--- src/rtl/capture_ctrl.sv ---
// Capture sequencer for a single-port sample buffer.
// Streams ADC samples into the buffer as a ring, arms after the pre-trigger fill, captures a
// post-trigger run, then reads the window back out oldest-first over the same port.
module capture_ctrl #(
    parameter int unsigned ADDR_W = 12,
    parameter int unsigned DATA_W = 8
) (
    input  logic              clka_i,
    input  logic              rst_n,
    input  logic              start_i,
    input  logic              abort_i,
    input  logic [ADDR_W-1:0] pre_len_i,
    input  logic [ADDR_W-1:0] post_len_i,
    input  logic [DATA_W-1:0] trig_level_i,
    input  logic              trig_edge_i,
    input  logic              force_trig_i,
    input  logic [DATA_W-1:0] adc_data_i,
    input  logic              adc_valid_i,
    input  logic              rd_next_i,
    output logic [DATA_W-1:0] rd_data_o,
    output logic              rd_valid_o,
    output logic              rd_last_o,
    output logic              busy_o,
    output logic              done_o,
    output logic [ADDR_W-1:0] trig_addr_o,
    output logic [ADDR_W-1:0] addra_o,
    output logic [DATA_W-1:0] dia_o,
    output logic              wea_o,
    input  logic [DATA_W-1:0] doa_i
);

    localparam logic [ADDR_W-1:0] AddrOne = {{(ADDR_W-1){1'b0}}, 1'b1};
    localparam logic [ADDR_W:0]   CntOne  = {{ADDR_W{1'b0}}, 1'b1};

    typedef enum logic [2:0] {
        StIdle,
        StFill,
        StArmed,
        StPost,
        StDone,
        StRead
    } state_e;

    state_e              state_q, state_d;
    logic [ADDR_W-1:0]   wr_ptr_q, wr_ptr_d;
    logic [ADDR_W-1:0]   fill_cnt_q, fill_cnt_d;
    logic [ADDR_W-1:0]   post_cnt_q, post_cnt_d;
    logic [ADDR_W-1:0]   pl_q, pl_d;
    logic [ADDR_W-1:0]   ql_q, ql_d;
    logic [ADDR_W:0]     win_q, win_d;
    logic [DATA_W-1:0]   prev_q, prev_d;
    logic                prev_ok_q, prev_ok_d;
    logic                force_seen_q, force_seen_d;
    logic [ADDR_W-1:0]   trig_addr_q, trig_addr_d;
    logic [ADDR_W-1:0]   rd_ptr_q, rd_ptr_d;
    logic [ADDR_W:0]     rd_cnt_q, rd_cnt_d;
    // Read pipeline: s1 = address on the port, s2 = doa valid this cycle.
    logic                s1_q, s1_d, s1_last_q, s1_last_d;
    logic                s2_q, s2_d, s2_last_q, s2_last_d;
    logic [DATA_W-1:0]   rd_data_q, rd_data_d;
    logic                rd_valid_q, rd_valid_d;
    logic                rd_last_q, rd_last_d;
    logic [ADDR_W-1:0]   addra_q, addra_d;
    logic [DATA_W-1:0]   dia_q, dia_d;
    logic                wea_q, wea_d;

    logic                begin_cap;
    logic                wr_sample;
    logic                fetch;
    logic [ADDR_W-1:0]   fetch_addr;
    logic [ADDR_W:0]     cnt_base;
    logic [ADDR_W-1:0]   ql_max;
    logic [ADDR_W-1:0]   ql_lat;
    logic                rise_hit;
    logic                fall_hit;
    logic                edge_hit;

    // Post length is clamped so the whole window fits in the ring without self-overwrite.
    assign ql_max = {ADDR_W{1'b1}} - pre_len_i;
    assign ql_lat = (post_len_i < ql_max) ? post_len_i : ql_max;

    assign rise_hit = prev_ok_q && (prev_q < trig_level_i) && (adc_data_i >= trig_level_i);
    assign fall_hit = prev_ok_q && (prev_q > trig_level_i) && (adc_data_i <= trig_level_i);
    assign edge_hit = trig_edge_i ? fall_hit : rise_hit;

    // Next-state, buffer-port and readout pipeline logic.
    always_comb begin
        state_d      = state_q;
        wr_ptr_d     = wr_ptr_q;
        fill_cnt_d   = fill_cnt_q;
        post_cnt_d   = post_cnt_q;
        pl_d         = pl_q;
        ql_d         = ql_q;
        win_d        = win_q;
        prev_d       = prev_q;
        prev_ok_d    = prev_ok_q;
        force_seen_d = force_seen_q;
        trig_addr_d  = trig_addr_q;
        rd_ptr_d     = rd_ptr_q;
        rd_cnt_d     = rd_cnt_q;
        s1_d         = 1'b0;
        s1_last_d    = 1'b0;
        s2_d         = s1_q;
        s2_last_d    = s1_last_q;
        rd_data_d    = rd_data_q;
        rd_valid_d   = 1'b0;
        rd_last_d    = 1'b0;
        addra_d      = addra_q;
        dia_d        = dia_q;
        wea_d        = 1'b0;
        begin_cap    = 1'b0;
        wr_sample    = 1'b0;
        fetch        = 1'b0;
        fetch_addr   = rd_ptr_q;
        cnt_base     = rd_cnt_q;

        if (s2_q) begin
            rd_data_d  = doa_i;
            rd_valid_d = 1'b1;
            rd_last_d  = s2_last_q;
        end

        unique case (state_q)
            StIdle: begin
                if (start_i) begin_cap = 1'b1;
            end
            StFill: begin
                if (adc_valid_i) begin
                    wr_sample  = 1'b1;
                    fill_cnt_d = fill_cnt_q + AddrOne;
                end
                if (fill_cnt_q == pl_q) state_d = StArmed;
            end
            StArmed: begin
                if (force_trig_i) force_seen_d = 1'b1;
                if (adc_valid_i) begin
                    wr_sample = 1'b1;
                    if (edge_hit || force_seen_q || force_trig_i) begin
                        trig_addr_d = wr_ptr_q;
                        post_cnt_d  = '0;
                        state_d     = StPost;
                    end
                end
            end
            StPost: begin
                // Leave one cycle after the last sample so its write lands while still in POST.
                if (post_cnt_q == ql_q) begin
                    state_d = StDone;
                end else if (adc_valid_i) begin
                    wr_sample  = 1'b1;
                    post_cnt_d = post_cnt_q + AddrOne;
                end
            end
            StDone: begin
                if (start_i) begin
                    begin_cap = 1'b1;
                end else if (rd_next_i) begin
                    state_d    = StRead;
                    fetch      = 1'b1;
                    fetch_addr = trig_addr_q - pl_q;
                    cnt_base   = '0;
                end
            end
            StRead: begin
                if (s2_q && s2_last_q) begin
                    state_d = StDone;
                end else if (rd_next_i && !s1_q && !s2_q && (rd_cnt_q != win_q)) begin
                    fetch = 1'b1;
                end
            end
            default: state_d = StIdle;
        endcase

        if (wr_sample) begin
            wea_d     = 1'b1;
            addra_d   = wr_ptr_q;
            dia_d     = adc_data_i;
            wr_ptr_d  = wr_ptr_q + AddrOne;
            prev_d    = adc_data_i;
            prev_ok_d = 1'b1;
        end

        if (fetch) begin
            addra_d   = fetch_addr;
            rd_ptr_d  = fetch_addr + AddrOne;
            rd_cnt_d  = cnt_base + CntOne;
            s1_d      = 1'b1;
            s1_last_d = ((cnt_base + CntOne) == win_q);
        end

        if (begin_cap) begin
            state_d      = StFill;
            wr_ptr_d     = '0;
            fill_cnt_d   = '0;
            prev_ok_d    = 1'b0;
            force_seen_d = 1'b0;
            pl_d         = pre_len_i;
            ql_d         = ql_lat;
            win_d        = {1'b0, pre_len_i} + {1'b0, ql_lat} + CntOne;
        end

        // Abort flushes any in-flight fetch so no stale rd_valid escapes.
        if (abort_i) begin
            state_d    = StIdle;
            wea_d      = 1'b0;
            s1_d       = 1'b0;
            s2_d       = 1'b0;
            rd_valid_d = 1'b0;
            rd_last_d  = 1'b0;
            rd_data_d  = rd_data_q;
        end
    end

    // State and registered outputs.
    always_ff @(posedge clka_i or negedge rst_n) begin
        if (!rst_n) begin
            state_q      <= StIdle;
            wr_ptr_q     <= '0;
            fill_cnt_q   <= '0;
            post_cnt_q   <= '0;
            pl_q         <= '0;
            ql_q         <= '0;
            win_q        <= '0;
            prev_q       <= '0;
            prev_ok_q    <= 1'b0;
            force_seen_q <= 1'b0;
            trig_addr_q  <= '0;
            rd_ptr_q     <= '0;
            rd_cnt_q     <= '0;
            s1_q         <= 1'b0;
            s1_last_q    <= 1'b0;
            s2_q         <= 1'b0;
            s2_last_q    <= 1'b0;
            rd_data_q    <= '0;
            rd_valid_q   <= 1'b0;
            rd_last_q    <= 1'b0;
            addra_q      <= '0;
            dia_q        <= '0;
            wea_q        <= 1'b0;
        end else begin
            state_q      <= state_d;
            wr_ptr_q     <= wr_ptr_d;
            fill_cnt_q   <= fill_cnt_d;
            post_cnt_q   <= post_cnt_d;
            pl_q         <= pl_d;
            ql_q         <= ql_d;
            win_q        <= win_d;
            prev_q       <= prev_d;
            prev_ok_q    <= prev_ok_d;
            force_seen_q <= force_seen_d;
            trig_addr_q  <= trig_addr_d;
            rd_ptr_q     <= rd_ptr_d;
            rd_cnt_q     <= rd_cnt_d;
            s1_q         <= s1_d;
            s1_last_q    <= s1_last_d;
            s2_q         <= s2_d;
            s2_last_q    <= s2_last_d;
            rd_data_q    <= rd_data_d;
            rd_valid_q   <= rd_valid_d;
            rd_last_q    <= rd_last_d;
            addra_q      <= addra_d;
            dia_q        <= dia_d;
            wea_q        <= wea_d;
        end
    end

    assign busy_o      = (state_q != StIdle) && (state_q != StDone);
    assign done_o      = (state_q == StDone) || (state_q == StRead);
    assign trig_addr_o = trig_addr_q;
    assign rd_data_o   = rd_data_q;
    assign rd_valid_o  = rd_valid_q;
    assign rd_last_o   = rd_last_q;
    assign addra_o     = addra_q;
    assign dia_o       = dia_q;
    assign wea_o       = wea_q;

endmodule

--- config.mk ---
export PLATFORM = ihp-sg13g2
export DESIGN_NAME = capture_ctrl
export DESIGN_NICKNAME = d
export VERILOG_FILES = /design/src/rtl/capture_ctrl.sv
export SDC_FILE = /design/constraint.sdc
export NUM_CORES = 1
export LEC_CHECK = 0
export BUFFER_PORTS_ARGS = -buffer_cell sg13g2_buf_2
export CAP_MARGIN = 15
export CORE_MARGIN = 18
export CORE_UTILIZATION = 45
export DETAILED_ROUTE_END_ITERATION = 10
export GPL_TIMING_DRIVEN = 0
export PLACE_DENSITY_LB_ADDON = 0.12
export SYNTH_ARGS = -nofsm -noshare
export SYNTH_HDL_FRONTEND = slang
export SYNTH_SLANG_ARGS = --single-unit
--- constraint.sdc ---
create_clock -name clka_i -period 2.65 [get_ports clka_i]
set_clock_uncertainty 0.2 [all_clocks]
set_input_delay 0.3975 -clock clka_i [delete_from_list [all_inputs] [get_ports clka_i]]
set_output_delay 0.3975 -clock clka_i [all_outputs]
set_load 0.01 [all_outputs]
=== Word level (Yosys, flattened, before mapping) ===
Cells that the tools add are included.
W data, S select, Z words.

* Bits in registers: 150
* Bits of input ports: 56
* Word-level logic and storage cells: 145

* Add/sub/neg operators: 9
* Magnitude comparators: 5
* Eq/ne operators: 22
* Mux-type cells: 55
* Bitwise gates (word level): 1
* Reduce and logical (&&, ||, !) cells: 31

{| class="wikitable"
|+ Operator list
! cell !! number
|-
| $mux W12 || 15
|-
| $add A12 B1 Y12 const B || 4
|-
| $mux W13 || 3
|-
| $ne A4 B4 Y1 const B || 7
|-
| $mux W3 || 9
|-
| $add A13 B1 Y13 const B || 2
|-
| $eq A12 B12 Y1 || 2
|-
| $mux W1 || 24
|-
| $pmux W12 S2 || 1
|-
| $pmux W3 S6 || 1
|-
| $reduce_bool A2 Y1 || 7
|-
| $add A12 B12 Y13 || 1
|-
| $eq A13 B13 Y1 || 1
|-
| $ne A13 B13 Y1 || 1
|-
| $lt A12 B12 Y1 || 1
|-
| $sub A12 B12 Y12 || 1
|-
| $sub A12 B12 Y12 const A || 1
|-
| $logic_and A1 B1 Y1 || 9
|-
| $ge A8 B8 Y1 || 1
|-
| $gt A8 B8 Y1 || 1
|-
| $le A8 B8 Y1 || 1
|-
| $lt A8 B8 Y1 || 1
|-
| $ne A2 B2 Y1 const B || 4
|-
| $reduce_and A8 Y1 || 1
|-
| 14 further kinds || 24
|}

=== Logic depth before layout (Yosys ltp) ===
Gate-level depths: netlist of run 1.

* Depth after elaboration: 11
* Mapped depth: 14
* Depth with buffers taken out: 12

=== Least setup slack after synthesis of run 1 ===
Ideal clock, no wire load.

* Kind: input to register
* Start point: input pre_len_i[0]
* End point: register ql_q[8]
* Library setup time: 0.128 ns
* Data arrival time: 1.924 ns
* Slack: 0.398 ns
* Cell stages on the path: 13
* Buffers on the path: 2
* Cell sequence: nor2_1 -> a221oi_1 -> o21ai_1 -> a221oi_1 -> nor3_1 -> nand3b_1 -> a21o_1 -> o21ai_1 -> o21ai_1 -> buf_1 -> buf_4 -> mux2_1 -> o21ai_1

* Cells in the longest elaborated chain, start to end: 3

{| class="wikitable"
|+ RTL lines
! item !! RTL line !! RTL
|-
| start, declared || 12 || <nowiki>input logic [ADDR_W-1:0] pre_len_i,</nowiki>
|-
| $sub A12 B12 Y12 * || 79 || <nowiki>assign ql_max = {ADDR_W{1'b1}} - pre_len_i;</nowiki>
|-
| $lt A12 B12 Y1 || 80 || <nowiki>assign ql_lat = (post_len_i < ql_max) ? post_len_i : ql_max;</nowiki>
|-
| $mux W12 * || 80 ||
|-
| end signal, assigned || 246 || <nowiki>ql_q <= ql_d;</nowiki>
|-
| end, declared || 49 || <nowiki>logic [ADDR_W-1:0] ql_q, ql_d;</nowiki>
|}

Mark *: on every way between the ends. The rest lies on a longest branch, timed or not.
A chain may end at the register's enable or synchronous reset.

=== Final worst setup path of run 1 ===
* Start point: register pl_q[0]
* End point: register rd_ptr_q[10]

* Cells in the longest elaborated chain, start to end: 5

{| class="wikitable"
|+ RTL lines
! item !! RTL line !! RTL
|-
| start, declared || 48 || <nowiki>logic [ADDR_W-1:0] pl_q, pl_d;</nowiki>
|-
| start signal, assigned || 245 || <nowiki>pl_q <= pl_d;</nowiki>
|-
| $sub A12 B12 Y12 || 160 || <nowiki>fetch_addr = trig_addr_q - pl_q;</nowiki>
|-
| $mux W12 || 157 || <nowiki>end else if (rd_next_i) begin</nowiki>
|-
| $mux W12 || 155 || <nowiki>if (start_i) begin</nowiki>
|-
| $mux W12 || 123 || <nowiki>unique case (state_q)</nowiki>
|-
| $add A12 B1 Y12 || 185 || <nowiki>rd_ptr_d = fetch_addr + AddrOne;</nowiki>
|-
| end signal, assigned || 252 || <nowiki>rd_ptr_q <= rd_ptr_d;</nowiki>
|-
| end, declared || 55 || <nowiki>logic [ADDR_W-1:0] rd_ptr_q, rd_ptr_d;</nowiki>
|}

No other way between the ends.

==> results of run 1 <==
-- logic make-up (layout without fill, tap and decap cells) --
logic type / count (synthesis) / count (layout)
xor+xnor: 147 / 147
buf+inv: 126 / 365
compound gates: 205 / 205
flops: 150 / 150
simple gates: 446 / 446
mux: 52 / 52
-- registers in the layout, summed over array words and instances (netlist names) --
signal,count
ql_q,12
force_seen_q,1
rd_data_o,8
rd_last_o,1
s2_last_q,1
post_cnt_q,12
rd_cnt_q,13
s1_q,1
rd_valid_o,1
addra_o,12
prev_ok_q,1
dia_o,8
state_q,3
s1_last_q,1
fill_cnt_q,12
win_q,13
pl_q,12
s2_q,1
rd_ptr_q,12
wea_o,1
wr_ptr_q,12
trig_addr_o,12
-- worst max path at each step --
stage / slack (ps) / cells after the start / to / startpoint
4_1_cts: 30 / 15 / rd_ptr_q[4] / rd_cnt_q[0]
5_1_grt: -20 / 13 / rd_ptr_q[10] / pl_q[0]
2_1_floorplan: 400 / 13 / ql_q[8] / pre_len_i[0]
3_5_place_dp: -310 / 14 / trig_addr_o[9] / trig_level_i[0]
3_3_place_gp: -180 / 1 / dia_o[4] / rst_n
6_report: 150 / 13 / rd_ptr_q[10] / pl_q[0]
-- cell usage in the layout, fill, tap and decap left out, types with 26 or more instances in the layout --
cell type        count
sg13g2_a21oi_1      55
sg13g2_xor2_1       57
sg13g2_xnor2_1      90
sg13g2_nand2_1      95
sg13g2_nor2_1      122
sg13g2_dfrbpq_1    150
sg13g2_o21ai_1      99
sg13g2_buf_2       107
sg13g2_nand2b_1     26
sg13g2_buf_8        36
sg13g2_mux2_1       51
sg13g2_nor3_1       34
sg13g2_buf_1       130
sg13g2_inv_1        51
sg13g2_nand3_1      38
-- per-layer routing --
layer	share of wire (%)	routed length [um]	track usage [%]
Metal4	2.9	1120	0
Metal2	50	19100	22.2
Metal3	47	18100	16.0
Metal5	0.11	42	0
-- area by class of cell --
type / instances / area [um2]
Buffer: 83 / 755
Clock buffer: 49 / 1500
Clock inverter: 10 / 54.4
Fill cell: 2149 / 17200
Inverter: 42 / 230
Multi-Input combinational cell: 850 / 9040
Sequential cell: 150 / 7350
Timing Repair Buffer: 181 / 1630
-- power groups by stage --
stage | combinational (W) | clock, W | sequential, W
after floorplan | 0.000863 | 0 | 0.00363
after global placement | 0.00124 | 0 | 0.00368
after detailed placement | 0.00129 | 0 | 0.00367
after CTS | 0.00130 | 0.00264 | 0.00365
after global routing | 0.00146 | 0.00275 | 0.00368
final | 0.00131 | 0.00262 | 0.00364
-- timing repair --
action	CTS	global route
pin swaps	3	9
cloned	0	0
hold buffers	6	6
hold endpoints to repair	6	6
setup endpoints to repair	24	45
setup buffers	2	12
resized for setup	7	13
-- through the flow --
| step | worst slack [ps] | power (W) | TNS [ps] |
|---|---|---|---|
| global placement | -180 | 0.00492 | -16860 |
| global route | -20.2 | 0.00789 | -20.2 |
| floorplan | 398 | 0.00450 | 0 |
| finish | 147 | 0.00757 | 0 |
| CTS | 26.5 | 0.00759 | 0 |
| detailed placement | -314 | 0.00496 | -5420 |
==> impl_summary.md, run 1 <==
Run status
The run finished, with violations left. The checks that failed: negative hold slack, max-fanout violations.

Power
For this design the ratio of total power to cell area is around 370 nW/um2. Combinational logic is responsible for 17.3% of the overall power. The maximum resistive drop on vdd is between 0.009 and 0.01 V. Net switching is between 20% and 30% of the power. In this run the static leakage power is ~1200 nW.

The reported net switching power is 0.00171 W. The part of the total power dissipated in the clock network is ~35%. The cell internal power dissipation is roughly 0.0059 W. The sequential group share of total power is 48.1%.

Logic synthesis
Summing the areas of all and, or, nand and nor instances in the mapped netlist gives 22.4% of the synthesized area. The most frequently used cell type in the post-synthesis netlist is sg13g2_dfrbpq_1. The number of nets handed over by synthesis was 1,182.

The complex-gate fraction of the synthesized area is between 10% and 20%. The synthesized area divided by synthesized cell count is 15.4 um2. The cell count after synthesis is between 1,000 and 1,500. In the synthesized netlist, the cells that appear most often are sg13g2_dfrbpq_1 (150), sg13g2_nor2_1 (122), sg13g2_o21ai_1 (99).

The predominant post-synthesis flop cell is sg13g2_dfrbpq_1. Yosys attributes the largest share of cell area to sg13g2_dfrbpq_1 (42%), sg13g2_xnor2_1 (7.5%), sg13g2_mux2_1 (5.3%). The mux share of post-synthesis cell area is ~5.5%. The proportion of netlist area held by the largest area contributor is between 40% and 50%. For this run, the number of Yosys warnings is 1.

In this run the cell area of the synthesized design comes to approximately 17,000 um2. By area, the combinational part of the netlist is dominated by simple AND/OR/NAND/NOR gates. Summed over all instances, the cell type with the most area after synthesis is sg13g2_dfrbpq_1.

Summing the areas of all xor and xnor instances in the mapped netlist gives 12.3% of the synthesized area. Synthesis instantiated between 40 and 50 different standard cells from the library. Sequential elements use approximately 42% of the synthesized area. Counting flops and latches in the post-synthesis netlist gives 150.

Global route
In the global route stage, overall resource usage came out at a little under a tenth. The maximum number of pins on one net before global-route repair is 17. The via count of the first global-routing pass came to ~8,600. The initial antenna violation count came to 0. The overflow left after global routing is 0.

The global-route wire length before repair is just under 60,000 um.

Finish
The final-stage net count is 1,413. The number of antenna cells inserted is 0. The final cell area excluding filler cells is 20,600 um2.

Relative to the synthesized area, the layout overhead comes to 18.6%. The filler-free cell count of the finished design is ~1,400. The final core area utilization is between 50% and 60%. The share of layout cells above drive strength 1 is 14.3%.

Timing
The shortest clock period the worst path allows after layout is 2500 ps. The transition time at the pin with the least slew margin is 299 ps. The final-layout worst hold slack is -1.30 ps. The maximum operating frequency is 0.399 GHz. The portion of the clock cycle consumed by the worst path in the final layout is between 90 and 100%.

The count of pins over their slew limit was 0. Measured against its own limit, the worst slew margin works out to between 80% and 90%. The max-fanout violation count is 1.

The final number of setup-violating endpoints is 0. The hold violation count in the final report is 1.

Min path
Along the worst hold path, the cell count comes to 0. The end point of the worst hold path is s2_last_q. The path class of the lowest-slack min-delay path is flip-flop to flip-flop.

The launch point of the worst hold path is s1_last_q.

Floorplanning
For this configuration, the core starts out at a cell density of 45.9%. The tap cell count is 0. The floorplan core area is around 38,000 um2. In this run the count of I/O pins placed on the die edge is roughly 100. The die is 232 um wide. The die height is around 230 um.

The die covers 54,000 um2. The floorplan row count is a little over 50.

Job
Across the run, the number of max-cap violations was 0.

Place
The half-perimeter wire length of the detailed placement result is 29,900 um. The cell count after placement is around 1,300. After detailed placement, the total cell area comes to roughly 19,000 um2.

The global placer's final weighted congestion is between 0.5 and 0.6. The count of buffers added on input and output ports is just under 90.

CTS
The tree is rooted in a sg13g2_buf_8. Clock latency on the worst-skew pair, taken at its later pin, is between 300 and 400 ps. Clock tree synthesis inserted a total of just under 50 buffers. TritonCTS built the clock tree. The tree built by TritonCTS fans out to 150 sinks. The H-tree level count is 5. The deepest clock path buffer count is 3. After clock tree synthesis, the clock-pin slew on the worst setup and hold paths is roughly 30 ps.

Worst setup path
The most numerous cell type found on the critical path is sg13g2_o21ai_1. Among all stages on the critical path, the largest delay is contributed by sg13g2_dfrbpq_1. The startpoint of the worst-slack reg-to-reg timing path is pl_q[0].

The data arrival at the endpoint of the critical path is 2540 ps. In this run the register-to-register setup slack is about 150 ps. The data required time of the worst path is around 2700 ps. The maximum net fanout on the critical path is 6. The critical path contains buffers and inverters numbering 2 combined. The worst register-to-register path has a depth of 13. Walking the worst path, the cells encountered are nor2b_2 > a221oi_1 > nor3_2 > o21ai_1 > a221oi_1 > buf_2 > xnor2_1 > o21ai_1 > nand3_1 > buf_4 > nor2_2 > o21ai_1 > o21ai_1.

For this run, the slowest stage of the critical path takes 250 ps. The capture point of the worst reg-to-reg path is rd_ptr_q[10]. The worst setup path is of the flip-flop to flip-flop kind. The critical path startpoint category is a flip-flop. The cell family contributing the most delay on the critical path is compound AO/OA/AOI/OAI gates. The critical path capture point type is a flip-flop.

Routing
The number of vias after detailed routing is around 8,400. The count of antenna-violating nets left after detailed routing is 0. The first-pass iteration count of the detailed router is 4. The wire length reported by the detailed router is 38,300 um. Dividing the detail-routed wire length by the instance count gives between 20 and 30 um. The average via count per standard cell is just over 6.

For this run, design rule violations remaining after detail routing come to 0. The starting DRC count in detailed routing is a little under 400.
(Power assumes the default switching activity.)
==> run 2, diff against run 1 <==
- CORE_UTILIZATION: 45 -> 50
==> run 2 against run 1 <==
  * Worst hold slack gained 39 ps
  * First-iteration DRC count grew 7.6%
  * The run ends with max-fanout violations unresolved
  * Critical endpoint is now addra_o[8]
  * Combinational power is essentially flat
  * Highest routed layer unchanged
==> impl_summary.md, run 2 (synthesis gave the netlist of run 1 again) <==
Run status
Result of the run: complete, but fails checks (unchanged). Violated checks: max-fanout violations (was negative hold slack, max-fanout violations).

Worst setup path
The maximum net fanout on the critical path was 8 (was 6). The critical path startpoint category is a flip-flop (unchanged). The kind of critical path is flip-flop to flip-flop (unchanged). The delay of the slowest cell on the worst path is 290 ps (was 250 ps).

The start point of the critical path is post_cnt_q[3] (was pl_q[0]). The buffers plus inverters on the worst setup path is 5 (was 2). Critical path, cell by cell: buf_1 > xnor2_1 > nand4_1 > nor3_2 > nand2_1 > a21oi_1 > buf_1 > buf_1 > buf_1 > buf_1 > and2_1 > a21oi_1 > o21ai_1 (was nor2b_2 > a221oi_1 > nor3_2 > o21ai_1 > a221oi_1 > buf_2 > xnor2_1 > o21ai_1 > nand3_1 > buf_4 > nor2_2 > o21ai_1 > o21ai_1).

The critical path's top delay family is buffers and inverters (was compound AO/OA/AOI/OAI gates). The startpoint of the worst-slack reg-to-reg timing path is post_cnt_q[3] (was pl_q[0]). The data arrival at the endpoint of the critical path came to 2530 ps (was 2540 ps). The master of the slowest instance on the critical path is sg13g2_buf_1 (was sg13g2_dfrbpq_1). The critical path capture point type was a flip-flop (unchanged). The data required time of the worst path is 2690 ps (was 2680 ps).

The cell occurring most often along the worst timing path is sg13g2_buf_1 (was sg13g2_o21ai_1).

Timing
The worst relative slew slack was 83.7% (was 88.1%). The maximum operating frequency came to 0.401 GHz (was 0.399 GHz). The shortest clock period the worst path allows after layout is 2490 ps (was 2500 ps). The count of pins over their slew limit is 0 (unchanged).

The transition time at the pin with the least slew margin came to 409 ps (was 299 ps). The portion of the clock cycle consumed by the worst path in the final layout was 94.0% (was 94.5%). The max-fanout violation count is 1 (unchanged). The hold violation count in the final report is 0 (was 1). The final number of setup-violating endpoints came to 0 (unchanged).

Finish
The final-stage net count is 1,408 (was 1,413). The final core area utilization came to 59.5% (was 54.5%). Leading cell types in the layout, fill and taps excluded: sg13g2_dfrbpq_1 (150), sg13g2_buf_1 (133), sg13g2_nor2_1 (122), sg13g2_buf_2 (104), sg13g2_o21ai_1 (99) (was sg13g2_dfrbpq_1 (150), sg13g2_buf_1 (130), sg13g2_nor2_1 (122), sg13g2_buf_2 (107), sg13g2_o21ai_1 (99)). The most common library cell in the layout ignoring fill and taps was sg13g2_dfrbpq_1 (unchanged). The number of antenna cells inserted was 0 (unchanged).

Largest registers: rd_cnt_q x13, win_q x13 (unchanged). The growth of design area from synthesis to finish is 18.0% (was 18.6%). The number of fillers in the final layout is 1,847 (was 2,149). The share of layout cells above drive strength 1 is 13.9% (was 14.3%). The filler-free cell count of the finished design is 1,360 (was 1,365).

Global route
The via count of the first global-routing pass is 8,539 (was 8,607). The global-route wire length before repair is 57,400 um (was 59,000 um). The overall fraction of global-route tracks in use is 10.1% (was 9.40%). The maximum number of pins on one net before global-route repair is 17 (unchanged). The initial antenna violation count is 0 (unchanged).

The overflow left after global routing came to 0 (unchanged).

CTS
The root buffer cell is sg13g2_buf_8 (unchanged). The latest clock arrival within the worst-skew pair is 380 ps (was 370 ps). The clock slew at the register clock pins of the worst setup and hold paths came to 30 ps (about the same). The number of clock sinks is 150 (unchanged).

The CTS tree is done (unchanged). The deepest clock path buffer count came to 3 (unchanged). The H-tree level count is 5 (unchanged). The total clock buffers created by CTS is 49 (unchanged).

Floorplanning
The horizontal die dimension is 222 um (was 232 um). The die height is 222 um (was 232 um). The floorplan core area is 34,400 um2 (was 37,800 um2).

The floorplan row count is 49 (was 51). The starting density of the core is 50.4% (was 45.9%). The tap cell count is 0 (unchanged). The count of boundary I/O pins is 101 (unchanged). The total die area is 49,400 um2 (was 54,000 um2).

Min path
The path class of the lowest-slack min-delay path is primary input to flip-flop (was flip-flop to flip-flop). The launch point of the worst hold path is adc_data_i[0] (was s1_last_q).

Power
The leakage power came to 991 nW (was 1190 nW). The maximum resistive drop on vdd came to 0.00672 V (was 0.00921 V). The power density of the placed cells is 369 nW/um2 (was 368 nW/um2).

Routing
The starting DRC count in detailed routing is 426 (was 396). The highest routed metal layer is Metal5 (unchanged). The wire length on Metal3 was 17,800 um (was 18,100 um). The routed length on Metal4 came to 1060 um (was 1120 um).

The wire length on Metal2 is 18,800 um (was 19,100 um). The average via count per standard cell came to 6.21 (was 6.13). The total DRC errors in the routed layout came to 0 (unchanged). The wire length reported by the detailed router was 37,600 um (was 38,300 um).

The per-cell routed wire length is 27.7 um (was 28.1 um). The first-pass iteration count of the detailed router is 5 (was 4). The count of antenna-violating nets left after detailed routing was 0 (unchanged). The number of vias after detailed routing is 8,452 (was 8,365).

Place
The global placer's final weighted congestion is 0.499 (was 0.529). The half-perimeter wire length of the detailed placement result is 28,700 um (was 29,900 um). The total of buffers placed on input and output ports is 87 (unchanged). The cell count after placement is 1,281 (unchanged).

Job
The max capacitance violation total was 0 (unchanged).
-- run 2: routing by layer --
metal | track usage, % | vias up
Metal2 | 23.7 | 3902
Metal5 | 0 | -
Metal4 | 0 | 5
Metal1 | - | 4370
Metal3 | 17.2 | 175
-- run 2: stage by stage --
stage               area (um2)  setup TNS (ps)  total power (W)  hold slack [ps]  worst slack [ps]
floorplan                17300               0          0.00450            -16.4               398
global placement         18100          -11170          0.00491            -9.37              -150
detailed placement       18600           -5450          0.00495            -11.6              -243
CTS                      20300               0          0.00758             1.90             0.548
global route             20500           -4.12          0.00787             1.01             -3.52
finish                   20500               0          0.00756             37.4               158
-- run 2: worst paths after layout --
| path | to | slack [ps] | cells past startpoint |
|---|---|---|---|
| setup / recovery | addra_o[8] | 160 | 13 |
| setup reg to reg | addra_o[8] | 160 | 13 |
| hold reg to reg | s2_q | 80 | 1 |
| min in group asynchronous | ql_q[2] | 350 | 3 |
| hold / removal | dia_o[0] | 40 | 2 |
| max in group asynchronous | rd_data_o[1] | 1280 | 5 |
-- run 2: worst register-to-register path, stage by stage, from the launching register on --
cell and delay [ps]:
sg13g2_dfrbpq_1 170, sg13g2_buf_1 150, sg13g2_xnor2_1 130, sg13g2_nand4_1 150, sg13g2_nor3_2 190, sg13g2_nand2_1 180, sg13g2_a21oi_1 100, sg13g2_buf_1 150
sg13g2_buf_1 290, sg13g2_buf_1 170, sg13g2_buf_1 220, sg13g2_and2_1 140, sg13g2_a21oi_1 30, sg13g2_o21ai_1 100
-- run 2: what timing repair did --
action | CTS | global route
pin swaps | 3 | 8
hold buffers | 4 | 5
endpoints found under the hold margin | 4 | 5
endpoints found under the setup margin | 12 | 51
gates resized for setup | 5 | 10
setup buffers | 2 | 10
-- run 2: report_power, final --
| part | internal, W | switching, W |
|---|---|---|
| logic | 0.000604 | 0.000703 |
| registers | 0.00346 | 0.000184 |
| clock network | 0.00180 | 0.000810 |
| total | 0.00586 | 0.00170 |
-- run 2: layout make-up --
cell class	count	area [um2]	area share [%]
plain buffers	83	753	3.68
clock buffers	49	1500	7.35
clock inverters	10	54.4	0.266
inverters	42	230	1.13
multi-input cells	850	9030	44.1
flip-flops and latches	150	7350	35.9
repair buffers	176	1550	7.57
==> run 3, diff against run 2 <==
- REMOVE_ABC_BUFFERS: default -> 1
==> run 3 against run 2 <==
  * The flow still finishes with violations (max-fanout violations)
  * Count of clock-buffer cells in the layout stayed put
  * Critical path depth grew 1
  * Sequential cell count stayed put
  * Maximum frequency is 0.56% higher
  * Sequential power is essentially flat
  * Combinational power fell by 6%
  * Critical path type is now primary input to flip-flop
  * Largest cell class unchanged
  * Largest power group unchanged
==> impl_summary.md, run 3 (synthesis gave the netlist of run 1 again) <==
Worst setup path
The maximum net fanout on the critical path came to 8 (unchanged). The kind of critical path is primary input to flip-flop (was flip-flop to flip-flop). The critical path startpoint category is a primary input (was flip-flop). The cell depth of the worst flop-to-flop path is 12 (was 13). The register-to-register setup slack was 190 ps (was 160 ps). The capture point of the worst reg-to-reg path is s1_last_q (was addra_o[8]). The data required time of the worst path was 2700 ps (was 2690 ps). The data arrival at the endpoint of the critical path came to 2530 ps (about the same). The startpoint of the worst-slack reg-to-reg timing path is rd_cnt_q[0] (was post_cnt_q[3]). The critical path capture point type is a flip-flop (unchanged).

Power
The leakage power is 1000 nW (was 991 nW). The overall power of the completed layout is 0.00749 W (was 0.00756 W). The maximum resistive drop on vdd is 0.00613 V (was 0.00672 V). The power density of the placed cells is 374 nW/um2 (was 369 nW/um2).

Global route
The global-route wire length before repair was 55,100 um (was 57,400 um). The Metal2 capacity usage during global routing was 23.7% (about the same). The initial antenna violation count came to 0 (unchanged).

The overall fraction of global-route tracks in use is 9.61% (was 10.1%). The via count of the first global-routing pass is 8,277 (was 8,539). The maximum number of pins on one net before global-route repair is 17 (unchanged). The global-route track usage on Metal4 was 0% (unchanged). The Metal3 track demand over resource is 15.6% (was 17.2%).

The layer with the highest usage after global routing is Metal2 (unchanged). The overflow left after global routing is 0 (unchanged).

Timing
The hold violation count in the final report is 0 (unchanged). The count of pins over their slew limit is 0 (unchanged). The setup TNS came to 0 ps (unchanged). The final-layout worst hold slack is 46.3 ps (was 37.4 ps).

The transition time at the pin with the least slew margin is 362 ps (was 409 ps). The maximum operating frequency is 0.404 GHz (was 0.401 GHz). The shortest clock period the worst path allows after layout came to 2480 ps (was 2490 ps). Setup repair after global routing left no endpoint under its margin. The final number of setup-violating endpoints came to 0 (unchanged). The max-fanout violation count is 1 (unchanged). The portion of the clock cycle consumed by the worst path in the final layout is 93.5% (was 94.0%). The worst relative slew slack is 85.5% (was 83.7%).

Finish
The share of layout cells above drive strength 1 is 14.7% (was 13.9%). The final-stage net count was 1,358 (was 1,408). The filler-free cell count of the finished design came to 1,310 (was 1,360).

The growth of design area from synthesis to finish is 15.4% (was 18.0%). The number of antenna cells inserted was 0 (unchanged). The most common library cell in the layout ignoring fill and taps is sg13g2_dfrbpq_1 (unchanged). Largest registers: rd_cnt_q x13, win_q x13 (unchanged).

Leading cell types in the layout, fill and taps excluded: sg13g2_dfrbpq_1 (150), sg13g2_nor2_1 (122), sg13g2_buf_2 (114), sg13g2_o21ai_1 (99), sg13g2_nand2_1 (95) (was sg13g2_dfrbpq_1 (150), sg13g2_buf_1 (133), sg13g2_nor2_1 (122), sg13g2_buf_2 (104), sg13g2_o21ai_1 (99)). The number of fillers in the final layout is 1,922 (was 1,847). The final core area utilization is 58.1% (was 59.5%).

CTS
The total clock buffers created by CTS was 49 (unchanged). The clock slew at the register clock pins of the worst setup and hold paths is 30 ps (about the same). The CTS tree is done (unchanged). The number of clock sinks is 150 (unchanged). The deepest clock path buffer count is 3 (unchanged). The latest clock arrival within the worst-skew pair came to 370 ps (was 380 ps). The root buffer cell is sg13g2_buf_8 (unchanged). The H-tree level count was 5 (unchanged).

Run status
Violated checks: max-fanout violations (unchanged). Result of the run: complete, but fails checks (unchanged).

Floorplanning
The tap cell count is 0 (unchanged). The floorplan core area is 34,400 um2 (unchanged). The starting density of the core is 50.4% (unchanged). The floorplan row count is 49 (unchanged). The horizontal die dimension is 222 um (unchanged).

The die height is 222 um (unchanged). The total die area came to 49,400 um2 (unchanged). The count of boundary I/O pins is 101 (unchanged).

Routing
The count of antenna-violating nets left after detailed routing is 0 (unchanged). The first-pass iteration count of the detailed router is 4 (was 5). The wire length reported by the detailed router is 35,300 um (was 37,600 um). The number of vias after detailed routing is 8,075 (was 8,452). The total DRC errors in the routed layout is 0 (unchanged). The per-cell routed wire length is 27.0 um (was 27.7 um). The starting DRC count in detailed routing is 350 (was 426).

The average via count per standard cell was 6.16 (was 6.21).

Place
The total of buffers placed on input and output ports is 100 (was 87). The global placer's final weighted congestion is 0.517 (was 0.499). The half-perimeter wire length of the detailed placement result came to 27,400 um (was 28,700 um). The cell count after placement was 1,233 (was 1,281).

Min path
The end point of the worst hold path is dia_o[4] (was dia_o[0]). The launch point of the worst hold path is adc_data_i[4] (was adc_data_i[0]). The worst hold path cell count came to 2 (unchanged). The path class of the lowest-slack min-delay path was primary input to flip-flop (unchanged).

Job
The max capacitance violation total is 0 (unchanged).
[run 3: worst max path at each step]
stage                          from              end  slack, ps  depth (start not counted)
global route             state_q[1]        s1_last_q        0.7                         15
finish                 pre_len_i[0]          ql_q[5]        170                         14
detailed placement        rd_next_i        s1_last_q       -520                         15
CTS                      state_q[1]        s1_last_q         10                         17
floorplan           trig_level_i[0]   trig_addr_o[0]        -80                         10
global placement    trig_level_i[6]  trig_addr_o[11]      -1210                         10
[run 3: final cells by class]
| cell class | count | area, um2 | share of cell area [%] |
|---|---|---|---|
| multi-input combinational | 850 | 9030 | 45.1 |
| sequential | 150 | 7350 | 36.7 |
| timing repair buffer | 209 | 1830 | 9.17 |
| clock buffer | 49 | 1500 | 7.52 |
| inverter | 42 | 230 | 1.15 |
| clock inverter | 10 | 54.4 | 0.272 |
[run 3: metrics by stage]
step	setup WS, ps	instance area [um2]
final	172	20000
after global routing	0.663	20000
after floorplan	-81.1	16600
after CTS	11.9	19800
after global placement	-1210	17500
after detailed placement	-524	18100
[run 3: repair_timing]
action | in CTS | in global routing
hold buffers | 2 | 7
gates resized for setup | 14 | 10
hold endpoints to repair | 2 | 7
endpoints found under the setup margin | 19 | 32
setup buffers | 3 | 8
pin swaps | 5 | 10
[run 3: layer usage]
| metal | wire length (um) | vias up |
|---|---|---|
| Metal1 | - | 4271 |
| Metal2 | 18600 | 3686 |
| Metal3 | 16000 | 118 |
| Metal4 | 741 | 0 |
| Metal5 | 0 | - |
[run 3: worst max-delay path, stage by stage]
cell and delay, ps:
sg13g2_buf_2 70, sg13g2_nor2_1 170, sg13g2_a221oi_1 180, sg13g2_o21ai_1 230, sg13g2_a221oi_1 130, sg13g2_nor3_1 130
sg13g2_nand3b_1 150, sg13g2_a21o_1 170, sg13g2_o21ai_1 150, sg13g2_o21ai_1 160, sg13g2_buf_2 170, sg13g2_buf_2 160
sg13g2_mux2_1 160, sg13g2_mux2_1 120
[run 3: where the power goes]
part / total [W] / internal, W / switching [W]
logic: 0.00123 / 0.000572 / 0.000653
registers: 0.00366 / 0.00346 / 0.000196
clock network: 0.00261 / 0.00180 / 0.000808
